===== config.mk =====
export PLATFORM = ihp-sg13g2
export DESIGN_NAME = matrixa_job_arbiter
export DESIGN_NICKNAME = d
export VERILOG_FILES = /design/src/rtl/matrixa_job_arbiter.sv
export SDC_FILE = /design/constraint.sdc
export NUM_CORES = 1
export LEC_CHECK = 0
export ABC_AREA = 1
export CAP_MARGIN = 15
export CORE_ASPECT_RATIO = 0.8
export CORE_UTILIZATION = 60
export DETAILED_ROUTE_END_ITERATION = 10
export DONT_BUFFER_PORTS = 1
export PLACE_DENSITY = 0.84
export SYNTH_ARGS = -nofsm -noshare
export SYNTH_HDL_FRONTEND = slang
export SYNTH_SLANG_ARGS = --single-unit

===== constraint.sdc =====
create_clock -name clock -period 3.1 [get_ports clock]
set_input_delay 0 -clock clock [delete_from_list [all_inputs] [get_ports clock]]
set_output_delay 0 -clock clock [all_outputs]
set_load 0.01 [all_outputs]

===== src/rtl/matrixa_job_arbiter.sv =====
`timescale 1ns/1ps
// Round-robin owner arbitration for one shared HLS matrixa core (ap_ctrl_hs).
// Grants one requester at a time, drives ap_start and returns ap_done as a done pulse.
module matrixa_job_arbiter #(
   parameter int NREQ    = 4,
   parameter int DW      = 64,
   parameter int CW      = 16,
   parameter int TIMEOUT = 4096
) (
   input  logic                 clock,
   input  logic                 reset,
   input  logic [NREQ-1:0]      req,
   input  logic [NREQ*DW-1:0]   req_desc,
   output logic [NREQ-1:0]      grant,
   output logic [NREQ-1:0]      done,
   output logic                 core_ap_start,
   input  logic                 core_ap_ready,
   input  logic                 core_ap_done,
   output logic [DW-1:0]        core_desc,
   output logic                 busy,
   output logic [CW-1:0]        last_latency,
   output logic                 timeout_err
);

   localparam int PW = (NREQ > 1) ? $clog2(NREQ) : 1;
   localparam logic [CW-1:0] LAT_MAX = '1;
   localparam logic [CW-1:0] TO_LAST = CW'(TIMEOUT - 1);

   typedef enum logic [1:0] {
      IDLE,
      START,
      RUN,
      DONE
   } state_t;

   state_t          state;
   state_t          state_nxt;
   logic [PW-1:0]   rr_ptr;
   logic [PW-1:0]   owner;
   logic [PW-1:0]   pick_idx;
   logic            pick_valid;
   logic [CW-1:0]   lat_cnt;
   logic [CW-1:0]   run_cnt;

   function automatic logic [CW-1:0] sat_inc(input logic [CW-1:0] v);
      return (v == LAT_MAX) ? v : v + 1'b1;
   endfunction

   // Scan from the highest offset down so the lowest offset from rr_ptr wins.
   always_comb begin : arb
      logic [PW:0] slot;
      // NOTE: every variable written here gets a default first, otherwise a latch is inferred.
      pick_valid = 1'b0;
      pick_idx   = '0;
      slot       = '0;
      for (int i = NREQ - 1; i >= 0; i--) begin
         slot = {1'b0, rr_ptr} + (PW+1)'(i);
         if (slot >= (PW+1)'(NREQ)) begin
            slot = slot - (PW+1)'(NREQ);
         end
         if (req[slot[PW-1:0]]) begin
            pick_valid = 1'b1;
            pick_idx   = slot[PW-1:0];
         end
      end
   end

   always_comb begin : next_state
      state_nxt = state;
      unique case (state)
         IDLE:    if (pick_valid) state_nxt = START;
         START:   if (core_ap_ready) state_nxt = core_ap_done ? DONE : RUN;
         RUN:     if (core_ap_done) state_nxt = DONE;
         DONE:    state_nxt = IDLE;
         default: state_nxt = IDLE;
      endcase
   end

   always_comb begin : outputs
      core_ap_start = (state == START);
      busy          = (state != IDLE);
      done          = (state == DONE) ? grant : '0;
   end

   // NOTE: clocked state uses non-blocking assignments so every register sees pre-edge values.
   always_ff @(posedge clock) begin
      if (reset) begin
         state        <= IDLE;
         grant        <= '0;
         owner        <= '0;
         rr_ptr       <= '0;
         core_desc    <= '0;
         lat_cnt      <= '0;
         run_cnt      <= '0;
         last_latency <= '0;
         timeout_err  <= 1'b0;
      end else begin
         state <= state_nxt;
         unique case (state)
            IDLE: begin
               if (pick_valid) begin
                  grant     <= NREQ'(1) << pick_idx;
                  owner     <= pick_idx;
                  core_desc <= req_desc[pick_idx*DW +: DW];
                  lat_cnt   <= CW'(1);
               end
            end
            START: begin
               lat_cnt <= sat_inc(lat_cnt);
               run_cnt <= '0;
            end
            RUN: begin
               lat_cnt <= sat_inc(lat_cnt);
               // run_cnt holds the number of earlier RUN cycles; the flag lands after cycle TIMEOUT.
               if (run_cnt == TO_LAST) begin
                  timeout_err <= 1'b1;
               end else begin
                  run_cnt <= run_cnt + 1'b1;
               end
            end
            DONE: begin
               lat_cnt      <= sat_inc(lat_cnt);
               last_latency <= sat_inc(lat_cnt);
               grant        <= '0;
               rr_ptr       <= (owner == PW'(NREQ - 1)) ? '0 : owner + 1'b1;
            end
            default: ;
         endcase
      end
   end

   a_grant_onehot: assert property (@(posedge clock) disable iff (reset) $onehot0(grant));
   a_grant_busy:   assert property (@(posedge clock) disable iff (reset) (grant != '0) == busy);
   a_done_subset:  assert property (@(posedge clock) disable iff (reset) (done & ~grant) == '0);

endmodule


## Yosys cells after proc, flatten, opt, wreduce, memory -nomap -nowiden

Cells that the tools add are included.
Widths: inputs -> output; s select.

| storage, ports and cells | value |
|---|---|
| word-level logic and storage cells | 83 |
| output and inout port bits | 91 |
| register bits after elaboration | 123 |
| input bits | 264 |

| operators by class | value |
|---|---|
| magnitude comparators | 8 |
| equality and inequality tests | 10 |
| $add $sub $neg | 10 |
| reductions and logical operators | 10 |
| mux-type cells | 34 |
| shift operators | 2 |

Operator list:

| cell | count |
|---|---|
| $shiftx 256x9->64 | 1 |
| $pmux 16 s2 | 2 |
| $mux 16 | 3 |
| $add 16x1->16 const B | 2 |
| $mux 2 | 12 |
| $eq 16x12->1 const B | 1 |
| $eq 16x16->1 const B | 1 |
| $lt 2x3->1 const B | 4 |
| $ge 3x3->1 const B | 3 |
| $mux 1 | 9 |
| $bmux 1 s2 | 4 |
| $mux 4 | 2 |
| $pmux 2 s4 | 1 |
| $pmux 4 s2 | 1 |
| $reduce_and 2->1 | 4 |
| $sub 2x1->2 const B | 4 |
| $add 2x2->3 const B | 2 |
| $eq 2x2->1 const B | 3 |
| $ne 2x2->1 const B | 3 |
| $reduce_bool 2->1 | 3 |
| $shl 1x2->4 const A | 1 |
| $add 2x1->3 const B | 1 |
| $ge 2x3->1 const B | 1 |
| $reduce_and 3->1 | 1 |
| other kinds (5) | 5 |

## Depth between registers and ports, before layout

Gate-level depths: netlist (run 1).

| depth | value |
|---|---|
| depth after elaboration | 12 |
| depth in mapped cells | 16 |
| mapped depth without buffers | 14 |

## Worst setup path before layout (run 1)

Ideal clock, no wire load.

| timing path | value |
|---|---|
| kind | flip-flop to flip-flop |
| start | register lat_cnt[2] |
| end | register lat_cnt[12] |
| setup time | 128 ps |
| required time | 2972 ps |
| path slack | 1484 ps |
| clock period less this slack | 1616 ps |
| path buffers | 2 |
| data arrival time | 1489 ps |
| cell stages (with the launch flop) | 13 |
| path through | dfrbpq_1 inv_8 nor3_2 nand4_1 nor3_2 nand4_1 nor3_2 nand3_1 buf_4 buf_16 nand2_2 nand2_2 a21oi_2 |

| between the ends | value |
|---|---|
| longest elaborated chain between the ends | 3 |
| elaborated cells on any way between the ends | 4 |
| classes of those cells | add/sub (1); eq/ne (1); mux (2) |

RTL lines:

| element | RTL line | text |
|---|---|---|
| start: declaration | 42 | `logic [CW-1:0] lat_cnt;` |
| start signal: assignment | 109 | `lat_cnt <= sat_inc(lat_cnt);` |
| start signal: assignment | 113 | `lat_cnt <= sat_inc(lat_cnt);` |
| start signal: assignment | 122 | `lat_cnt <= sat_inc(lat_cnt);` |
| $add 16x1->16 / $eq 16x16->1 (equally long branches) | 46 | `return (v == LAT_MAX) ? v : v + 1'b1;` |
| $mux 16 * | -- |  |
| $pmux 16 s2 * | 99 | `unique case (state)` |

Mark *: on every way between the ends. The rest lies on a longest branch, timed or not.
A chain may end at the register's enable or synchronous reset.

## Worst setup path after layout (run 1)

| timing path | value |
|---|---|
| start | register rr_ptr[0] |
| end | register core_desc[5] |

| between the ends | value |
|---|---|
| longest elaborated chain between the ends | 10 |
| elaborated cells on any way between the ends | 33 |
| classes of those cells | add/sub (7); order compare (4); shift (1); mux (20); reduce/logical (1) |

RTL lines:

| element | RTL line | text |
|---|---|---|
| start: declaration | 38 | `logic [PW-1:0] rr_ptr;` |
| start signal: assignment | 125 | `rr_ptr <= (owner == PW'(NREQ - 1)) ? '0 : owner + 1'b1;` |
| $add 2x2->3 | 57 | `slot = {1'b0, rr_ptr} + (PW+1)'(i);` |
| $ge 3x3->1 / $sub 2x1->2 (equally long branches) | 58, 59 |  |
| $mux 2 | 58 | `if (slot >= (PW+1)'(NREQ)) begin` |
| $bmux 1 s2 | 61 | `if (req[slot[PW-1:0]]) begin` |
| $mux 1 (not written as such) | 61 |  |
| $mux 2 / $mux 1 (equally long branches) (4 in a row) | 61 |  |
| $shiftx 256x9->64 / $reduce_and 2->1 (equally long branches) | -- |  |
| end signal: assignment | 104 | `core_desc <= req_desc[pick_idx*DW +: DW];` |
| end: declaration | 19 | `output logic [DW-1:0] core_desc,` |

Several ways; a longest one is shown, not always the timed one. The select of a mux whose other input is x is not followed.

==> impl_metrics.json, run 1 <==
{
  "status": "finished with violations",
  "failed_checks": "max-fanout violations",
  "clock_path_buffers": 3,
  "ir_drop_uv": 6750,
  "ys_warn_count": 1,
  "cts_tree": "built",
  "worstPathArrival_ns": 3.18,
  "port_buffers": 0,
  "cts.sinks": 123,
  "drc": 0,
  "drv_fanout": 1,
  "clock_latency_ns": 0.36,
  "synth_area_um2": 13700,
  "place.detailed.hpwl_mm": 28.7,
  "place_congestion": 0.634,
  "slew_viol_final": 0,
  "root_buffer": "buf_8",
  "end_kind": "flip-flop",
  "post_drt_wl_per_cell_um": 33.4,
  "timing.rr.start": "rr_ptr[0]",
  "finalWirelength_mm": 47.1,
  "ys_seq_area_share_pct": 44.0,
  "ys.flop_type": "dfrbpq_1",
  "fp.dieArea_um2": 34700,
  "die_w_um": 204,
  "dr.pass1.iters": 5,
  "grt_pass1_vias": 8754,
  "vias": 9186,
  "p_leak_nw": 386,
  "grt_max_degree": 35,
  "rows": 35,
  "hold_start": "req[1]",
  "fin_skew_ns": 0.00722,
  "coreArea_um2": 22300,
  "min_path_cells": 7,
  "fin_crit_sh_pct": 95.1,
  "worstSetupStartpointType": "flip-flop",
  "r2r_end": "core_desc[5]",
  "post-route-min-period_ns": 2.95,
  "grt_pass1_wl_mm": 67.6,
  "rrSetupSlack_ns": 0.15,
  "synthCells": 1030,
  "setup_viol": 0,
  "overflow": 0,
  "nFillCells": 743,
  "syn_avg_cell_area_um2": 13.3,
  "power_density_nw_per_um2": 324,
  "hp-class": "primary input to flip-flop",
  "tightest_slew_ns": 0.322,
  "finalPower_mw": 6.16,
  "cts.clk_slew.worst_paths_ns": 0.03,
  "min_to": "lat_cnt[14]",
  "vias_per_cell": 6.51,
  "fmax_mhz": 339,
  "cts-buffers-inserted": 49,
  "final_antenna_net_count": 0,
  "fin_nets": 1671,
  "worstSetupPathType": "flip-flop to flip-flop",
  "synth-seq-cells": 123,
  "final_util_pct": 85.4,
  "maxSlewHeadroom_pct": 87.1,
  "rr_worst_depth": 17,
  "drive_gt1_share_pct": 7.38,
  "htreeDepth": 5,
  "final_hold_viol_count": 0,
  "antenna_found_initial": 0,
  "antenna_cells": 0,
  "drt_iter0_markers": 842,
  "ios": 355,
  "n_tap_cell": 0,
  "area_delta_synth_final_pct": 39.1,
  "cp_data_required_time_ns": 3.33,
  "die-height_um": 170,
  "track_usage_pct": 17.4,
  "max_cap_viol_count": 0,
  "start_util_pct": 61.4,
  "synth_cell_types": 29,
  "cp_max_fo": 8
}
-- cells by family after synthesis --
kind of cell	synth area share, %
simple gates	33.6
compound gates	14.5
flops	44.0
buf+inv	6.44
xor+xnor	1.38
other cells	0.0530
-- cells in the mapped netlist (2+ instances only) --
| library cell | count | area (µm²) |
|---|---|---|
| nor2b_1 | 70 | 635 |
| o21ai_1 | 95 | 862 |
| nor2_2 | 3 | 32.7 |
| inv_1 | 42 | 229 |
| buf_4 | 2 | 29.0 |
| nor3_1 | 9 | 81.6 |
| dfrbpq_1 | 123 | 6030 |
| and3_1 | 3 | 38.1 |
| xnor2_1 | 13 | 189 |
| nand3_1 | 72 | 653 |
| nor3_2 | 5 | 81.6 |
| nand2_1 | 247 | 1790 |
| buf_8 | 3 | 70.8 |
| a21oi_2 | 10 | 145 |
| nand4_1 | 3 | 32.7 |
| nand2b_1 | 6 | 54.4 |
| nor2_1 | 127 | 922 |
| a22oi_1 | 10 | 108 |
| buf_1 | 45 | 327 |
| buf_2 | 16 | 145 |
| nand2_2 | 23 | 250 |
| a21oi_1 | 96 | 871 |
-- critical path, stage by stage, from the launching register on --
cell and delay (ns):
dfrbpq_1 0.20, buf_2 0.13, o21ai_1 0.17, nand2_1 0.13, nand2_1 0.05, nand3_1 0.07
nand2_1 0.05, or3_1 0.08, nand2_1 0.13, nor2_2 0.30, buf_2 0.23, buf_1 0.21
nand2_1 0.13, nand3_1 0.07, dlygate4sd3_1 0.37, nor2b_1 0.04, dlygate4sd3_1 0.38, nor2_1 0.07
-- sequential cells by signal, summed over array words and instances (netlist names) --
signal,cells
core_desc,64
last_latency,16
lat_cnt,16
run_cnt,16
grant,4
owner,2
rr_ptr,2
state,2
timeout_err,1
-- repair_timing --
action / 4_1_cts / 5_1_grt
resized for setup: 0 / 10
endpoints found under the setup margin: 0 / 28
setup buffers: 0 / 1
hold endpoints to repair: 102 / 0
hold buffers: 171 / 0
-- report_power, final --
part / internal, mW / switching (mW)
Sequential: 2.41 / 0.168
Clock: 1.53 / 0.627
Combinational: 0.731 / 0.697
-- final cells by class --
type,instances,area (µm²),area share [%]
timing repair buffer,271,3540,18.6
sequential,123,6030,31.7
clock buffer,49,1500,7.90
tie,123,893,4.69
multi-input combinational,794,6780,35.6
clock inverter,5,27.2,0.143
inverter,45,269,1.41
-- cell usage in the layout, fill, tap and decap left out, drive strengths merged --
cell type / Yosys / final
a22oi: 10 / 10
buf: 67 / 149
nand2b: 6 / 6
nand4: 3 / 3
o21ai: 95 / 95
xnor2: 13 / 13
tiehi: 1 / 123
and3: 3 / 3
inv: 45 / 50
dlygate4sd3: 0 / 171
a21oi: 106 / 106
dfrbpq: 123 / 123
and2: 1 / 1
or3: 1 / 1
nor2: 130 / 130
nand2: 270 / 270
nor3: 14 / 14
nor2b: 70 / 70
nand3: 72 / 72
-- routing by layer --
metal | part of all wire (%) | GRT usage (%) | routed length (µm)
Metal2 | 48 | 45.3 | 22700
Metal3 | 40 | 24.4 | 18700
Metal4 | 12 | 2.99 | 5650
Metal5 | 0.30 | 0 | 143
-- worst max path at each step --
stage	from	to	slack, ns
final	rr_ptr[0]	core_desc[5]	0.15
after global routing	rr_ptr[0]	core_desc[0]	-0.01
after CTS	rr_ptr[0]	core_desc[5]	0.04
after detailed placement	rr_ptr[0]	core_desc[10]	0.75
after global placement	rr_ptr[0]	core_desc[10]	0.87
after floorplan	lat_cnt[2]	lat_cnt[12]	1.48
-- through the flow --
stage,cell area [µm²],hold WS [ns],TNS (ns),instances,setup slack [ns]
after floorplan,14600,0.149,0,1152,1.48
after global placement,14600,0.0674,0,1179,0.867
after detailed placement,14600,0.0728,0,1179,0.753
after CTS,19000,0.0450,0,1404,0.0394
after global routing,19000,0.114,-0.0184,1410,-0.0106
final,19000,0.0737,0,1410,0.151
No activity file was read; power rests on OpenSTA's default activity.
==> run 2: changes to the inputs <==
--- a/config.mk
+++ b/config.mk
@@ -5,7 +5,6 @@
 export SDC_FILE = /design/constraint.sdc
 export NUM_CORES = 1
 export LEC_CHECK = 0
-export ABC_AREA = 1
 export CAP_MARGIN = 15
 export CORE_ASPECT_RATIO = 0.8
 export CORE_UTILIZATION = 60
==> constraint.sdc (replaced) <==
create_clock -name clock -period 3.1 [get_ports clock]
set_input_delay 0 -clock clock [delete_from_list [all_inputs] [get_ports clock]]
set_output_delay 0 -clock clock [all_outputs]
set_load 0.02 [all_outputs]
==> impl_metrics.json, run 2 <==
{
  "cp_common_cell": "buf_1",
  "ys.flop_type": "dfrbpq_1",
  "post_cts_resized": 0,
  "slew_viol_final": 0,
  "cts_tree": "built",
  "port_buffers": 0,
  "post-route-min-period_ns": 2.85,
  "area_delta_synth_final_pct": 33.3,
  "status": "finished with violations",
  "p_leak_nw": 510,
  "slowest_delay_ns": 0.40,
  "fin_skew_ns": 0.00645,
  "worstSetupPathType": "primary input to flip-flop",
  "postCtsSetupRepairBufs": 0,
  "yosysMostFrequentCell": "a21oi_1",
  "final_hold_viol_count": 0,
  "drc": 0,
  "setup_viol": 0,
  "rsz0062_at_grt": "false",
  "maxSlewHeadroom_pct": 76.5,
  "antenna_cells": 0,
  "power_density_nw_per_um2": 249,
  "top_register": "core_desc",
  "layout.cells.non_filler": 1530,
  "hp-class": "primary input to flip-flop",
  "place.detailed.hpwl_mm": 33.6,
  "die_w_um": 217,
  "clock_latency_ns": 0.37,
  "synth_top_cell_by_area": "dfrbpq_1",
  "p_switching_mw": 1.10,
  "place_congestion": 0.644,
  "ir_drop_uv": 14100,
  "largest_register_ffs": 64,
  "clock_path_buffers": 3,
  "synth_cell_types": 38,
  "synthCells": 1134,
  "htreeDepth": 5,
  "dr.pass1.iters": 5,
  "cp_cell_sequence": "dlygate4sd3_1 > buf_1 > buf_1 > buf_1 > buf_1 > nor3_2 > o21ai_1 > buf_1 > buf_1 > buf_1 > a21oi_1 > dlygate4sd3_1 > or3_1 > dlygate4sd3_1",
  "final_cell_mix": "199 x dlygate4sd3_1, 190 x a21oi_1, 175 x o21ai_1, 151 x nand3_1, 151 x buf_1",
  "tns_ns": 0,
  "wl_metal2_mm": 25.1,
  "rr_worst_depth": 10,
  "start_util_pct": 60.9,
  "fmax_mhz": 351,
  "slowest_stage": "dlygate4sd3_1",
  "synth_commonest_cells": "190 x a21oi_1, 175 x o21ai_1, 151 x nand3_1",
  "coreArea_um2": 26000,
  "top_layer": "Metal5",
  "max_cap_viol_count": 0,
  "placed_cell_area_um2": 16300,
  "cp.depth": 14,
  "overflow": 0,
  "ys_warn_count": 1,
  "placed_cells": 1270,
  "antenna_found_initial": 0,
  "vias": 10700,
  "ys_seq_area_share_pct": 38.1,
  "post_drt_wl_per_cell_um": 33.7,
  "grt_pass1_wl_mm": 76.3,
  "cts.sinks": 123,
  "final_util_pct": 81.2,
  "grt_max_degree": 44,
  "root_buffer": "buf_8",
  "cp_max_fo": 8,
  "drv_fanout": 1,
  "drive_gt1_share_pct": 4.05,
  "seqPwrFrac_pct": 46.4,
  "rows": 38,
  "internal-power_mw": 4.15,
  "tightest_slew_ns": 0.590,
  "critical_path_buf_inv_count": 10,
  "vias_per_cell": 6.99,
  "end_kind": "flip-flop",
  "ios": 355,
  "n_tap_cell": 0,
  "failed_checks": "max-fanout violations",
  "syn_avg_cell_area_um2": 14.0,
  "comb_power_share_pct": 12.2,
  "wl_metal4_mm": 5.44,
  "grt_pass1_vias": 9773,
  "die-height_um": 180,
  "critical-path-top-delay-family": "buffers and inverters",
  "finalWirelength_mm": 51.5,
  "final_common_cell": "dlygate4sd3_1",
  "min_path_cells": 3,
  "synth.top_cells.by_area": "dfrbpq_1 38%, a21oi_1 11%, o21ai_1 10%",
  "wl_metal3_mm": 20.8,
  "cp_data_required_time_ns": 3.35,
  "fin_nets": 1791,
  "drt_iter0_markers": 1038,
  "cts_hold_buf": 199,
  "fin_crit_sh_pct": 92.0,
  "cts.clk_slew.worst_paths_ns": 0.02,
  "worstSetupStartpointType": "primary input",
  "pwr-share-clk_pct": 41.5,
  "netlist.area_leader.share_pct": 38.1,
  "synth-seq-cells": 123,
  "final_antenna_net_count": 0,
  "worstPathArrival_ns": 3.10,
  "track_usage_pct": 17.0,
  "netSwitchingFraction_pct": 20.9,
  "synth_area_um2": 15800,
  "cts-buffers-inserted": 49,
  "fp.dieArea_um2": 39100,
  "fin_area_um2": 21100
}
[run 2: changes by cell type in the layout (fill, tap and decap cells not counted), sizes merged, moves of 63 or more]
cell / delta
a21oi: +84
and2: +85
nand2: -240
nand3: +79
nor2: -76
o21ai: +80
or3: +63
[run 2: final timing paths]
check,start,to,slack [ns]
setup / recovery,reset,core_desc[24],0.25
hold / removal,req[1],state[0],0.02
setup reg to reg,rr_ptr[1],core_desc[2],0.41
hold reg to reg,owner[1],owner[1],0.32
[run 2: worst reg2reg max path: cells and delay by family, from the launching register on]
kind / cells / stage delay [ns]
flip-flops: 1 / 0.18
AO/OA/AOI/OAI: 2 / 0.23
AND/OR/NAND/NOR: 2 / 0.58
buffers and inverters: 6 / 1.58
[run 2: cell families (layout without fill, tap and decap cells)]
logic type / count (synthesis) / after routing / synth area share (%)
and+or+nand+nor: 472 / 472 / 28.7
AOI/OAI and AO/OA: 379 / 379 / 22.0
buffers and inverters: 149 / 423 / 10.1
DFF: 123 / 123 / 38.1
xor gates and xnor gates: 5 / 5 / 0.458
muxes: 5 / 5 / 0.573
other: 1 / 123 / 0.0458
[run 2: cell type report]
cell class / count / area [µm²]
tie: 123 / 893
clock inverter: 5 / 27.2
sequential: 123 / 6030
fill: 924 / 4890
clock buffer: 49 / 1500
multi-input combinational: 861 / 8200
timing repair buffer: 350 / 4350
inverter: 19 / 109
[run 2: power groups by stage]
stage | registers, mW | clock network [mW] | logic, mW
2_1_floorplan | 2.40 | 0 | 0.335
3_3_place_gp | 2.45 | 0 | 0.377
3_5_place_dp | 2.45 | 0 | 0.387
4_1_cts | 2.43 | 2.17 | 0.586
5_1_grt | 2.44 | 2.27 | 0.686
6_report | 2.43 | 2.18 | 0.638
[run 2: metrics by stage]
stage / worst slack (ns) / hold slack [ns] / power, mW
global route: 0.157 / 0.0140 / 5.40
detailed placement: 1.26 / 0.0798 / 2.83
finish: 0.249 / 0.0197 / 5.25
floorplan: 1.90 / 0.139 / 2.74
CTS: 0.394 / 0.00618 / 5.18
global placement: 1.30 / 0.0816 / 2.82
[run 2: layer usage]
layer   track usage, %  vias to the layer above
Metal5               0                        -
Metal4            1.81                       35
Metal3            23.9                      884
Metal2            44.9                     4983
Metal1               -                     4787
==> run 3: changes to the inputs <==
--- a/config.mk
+++ b/config.mk
@@ -11,6 +11,7 @@
 export DETAILED_ROUTE_END_ITERATION = 10
 export DONT_BUFFER_PORTS = 1
 export PLACE_DENSITY = 0.84
+export RECOVER_POWER = 100
 export SYNTH_ARGS = -nofsm -noshare
 export SYNTH_HDL_FRONTEND = slang
 export SYNTH_SLANG_ARGS = --single-unit
==> impl_metrics.json, run 3 (same netlist as run 2, synthesis figures left out) <==
{
  "fin_crit_sh_pct": 92.0,
  "rows": 38,
  "wl_metal2_mm": 24.8,
  "slew_viol_final": 0,
  "fin_nets": 1791,
  "max_cap_viol_count": 0,
  "critical-path-top-delay-family": "buffers and inverters",
  "final_common_cell": "dlygate4sd3_1",
  "area_delta_synth_final_pct": 33.0,
  "holdWs_ns": 0.0262,
  "ir_drop_uv": 14100,
  "cp_common_cell": "buf_1",
  "die_w_um": 217,
  "setup_viol": 0,
  "fmax_mhz": 351,
  "grt_pass1_wl_mm": 76.3,
  "drv_fanout": 1,
  "vias_per_cell": 7.02,
  "htreeDepth": 5,
  "clock_latency_ns": 0.37,
  "slowest_delay_ns": 0.40,
  "worstSetupStartpointType": "primary input",
  "slowest_stage": "dlygate4sd3_1",
  "cp_cell_sequence": "dlygate4sd3_1 > buf_1 > buf_1 > buf_1 > buf_1 > nor3_2 > o21ai_1 > buf_1 > buf_1 > buf_1 > a21oi_1 > dlygate4sd3_1 > or3_1 > dlygate4sd3_1",
  "tns_ns": 0,
  "cts_tree": "built",
  "post-route-min-period_ns": 2.85,
  "cts.sinks": 123,
  "wl_metal4_mm": 5.75,
  "overflow": 0,
  "final_antenna_net_count": 0,
  "die-height_um": 180,
  "post_drt_wl_per_cell_um": 33.7,
  "post_cts_resized": 0,
  "fin_skew_ns": 0.00686,
  "cp_data_required_time_ns": 3.35,
  "worstPathArrival_ns": 3.10,
  "worstSetupPathType": "primary input to flip-flop",
  "top_register": "core_desc",
  "tightest_slew_ns": 0.622,
  "rsz0062_at_grt": "false",
  "end_kind": "flip-flop",
  "power_density_nw_per_um2": 249,
  "fp.dieArea_um2": 39100,
  "grt_max_degree": 44,
  "largest_register_ffs": 64,
  "place_congestion": 0.644,
  "final_cell_mix": "199 x dlygate4sd3_1, 190 x a21oi_1, 175 x o21ai_1, 151 x nand3_1, 151 x buf_1",
  "p_leak_nw": 511,
  "cts-buffers-inserted": 49,
  "drive_gt1_share_pct": 3.73,
  "hp-class": "primary input to flip-flop",
  "cts.clk_slew.worst_paths_ns": 0.02,
  "cp_max_fo": 8,
  "drc": 0,
  "place.detailed.hpwl_mm": 33.6,
  "track_usage_pct": 17.0,
  "antenna_cells": 0,
  "wl_metal3_mm": 20.8,
  "postCtsSetupRepairBufs": 0,
  "ios": 355,
  "clock_path_buffers": 3,
  "port_buffers": 0,
  "critical_path_buf_inv_count": 10,
  "coreArea_um2": 26000,
  "root_buffer": "buf_8",
  "cts_hold_buf": 199,
  "nFillCells": 930,
  "status": "finished with violations",
  "drt_iter0_markers": 964,
  "grt_pass1_vias": 9773,
  "failed_checks": "max-fanout violations",
  "vias": 10700,
  "dr.pass1.iters": 5,
  "antenna_found_initial": 0,
  "n_tap_cell": 0,
  "start_util_pct": 60.9,
  "maxSlewHeadroom_pct": 75.2,
  "final_hold_viol_count": 0,
  "finalWirelength_mm": 51.5
}
run 3: final cells by class:
cell class / count / area (µm²) / area share, %
flip-flops and latches: 123 / 6030 / 28.6
clock buffers: 49 / 1500 / 7.14
clock inverters: 5 / 27.2 / 0.129
multi-input cells: 861 / 8150 / 38.7
inverters: 19 / 109 / 0.517
repair buffers: 350 / 4350 / 20.6
tie cells: 123 / 893 / 4.24
run 3: path summary, 6_finish.rpt:
check | start | endpoint | slack [ns] | cells past startpoint
worst max-delay path | reset | core_desc[24] | 0.25 | 14
worst min-delay path | req[1] | state[0] | 0.03 | 3
worst max register to register | state[0] | core_desc[19] | 0.31 | 10
worst min register to register | run_cnt[9] | run_cnt[9] | 0.31 | 2
run 3: routing by layer:
layer	vias to the layer above	part of all wire, %	GRT usage, %
Metal2	4974	48	44.9
Metal5	-	0.32	0
Metal1	4791	-	-
Metal4	38	11	1.81
Metal3	945	40	23.9
run 3: tightest hold or removal path, delay by kind of cell:
family        cells  cell delay (ns)
simple gates      3             0.32
run 3: through the flow:
| step | total power, mW | cell area (µm²) | instances | util, % | worst slack [ns] |
|---|---|---|---|---|---|
| floorplan | 2.74 | 16700 | 1256 | - | 1.90 |
| global route | 5.40 | 21100 | 1530 | 81.0 | 0.157 |
| detailed placement | 2.83 | 16300 | 1270 | 62.6 | 1.26 |
| finish | 5.25 | 21100 | 1530 | 81.0 | 0.248 |
| global placement | 2.82 | 16300 | 1270 | 62.6 | 1.30 |
| CTS | 5.18 | 21000 | 1523 | 81.0 | 0.394 |
run 3: where the power goes:
part	switching, mW	internal, mW
logic	0.318	0.319
clock network	0.643	1.53
registers	0.135	2.30
total	1.10	4.15
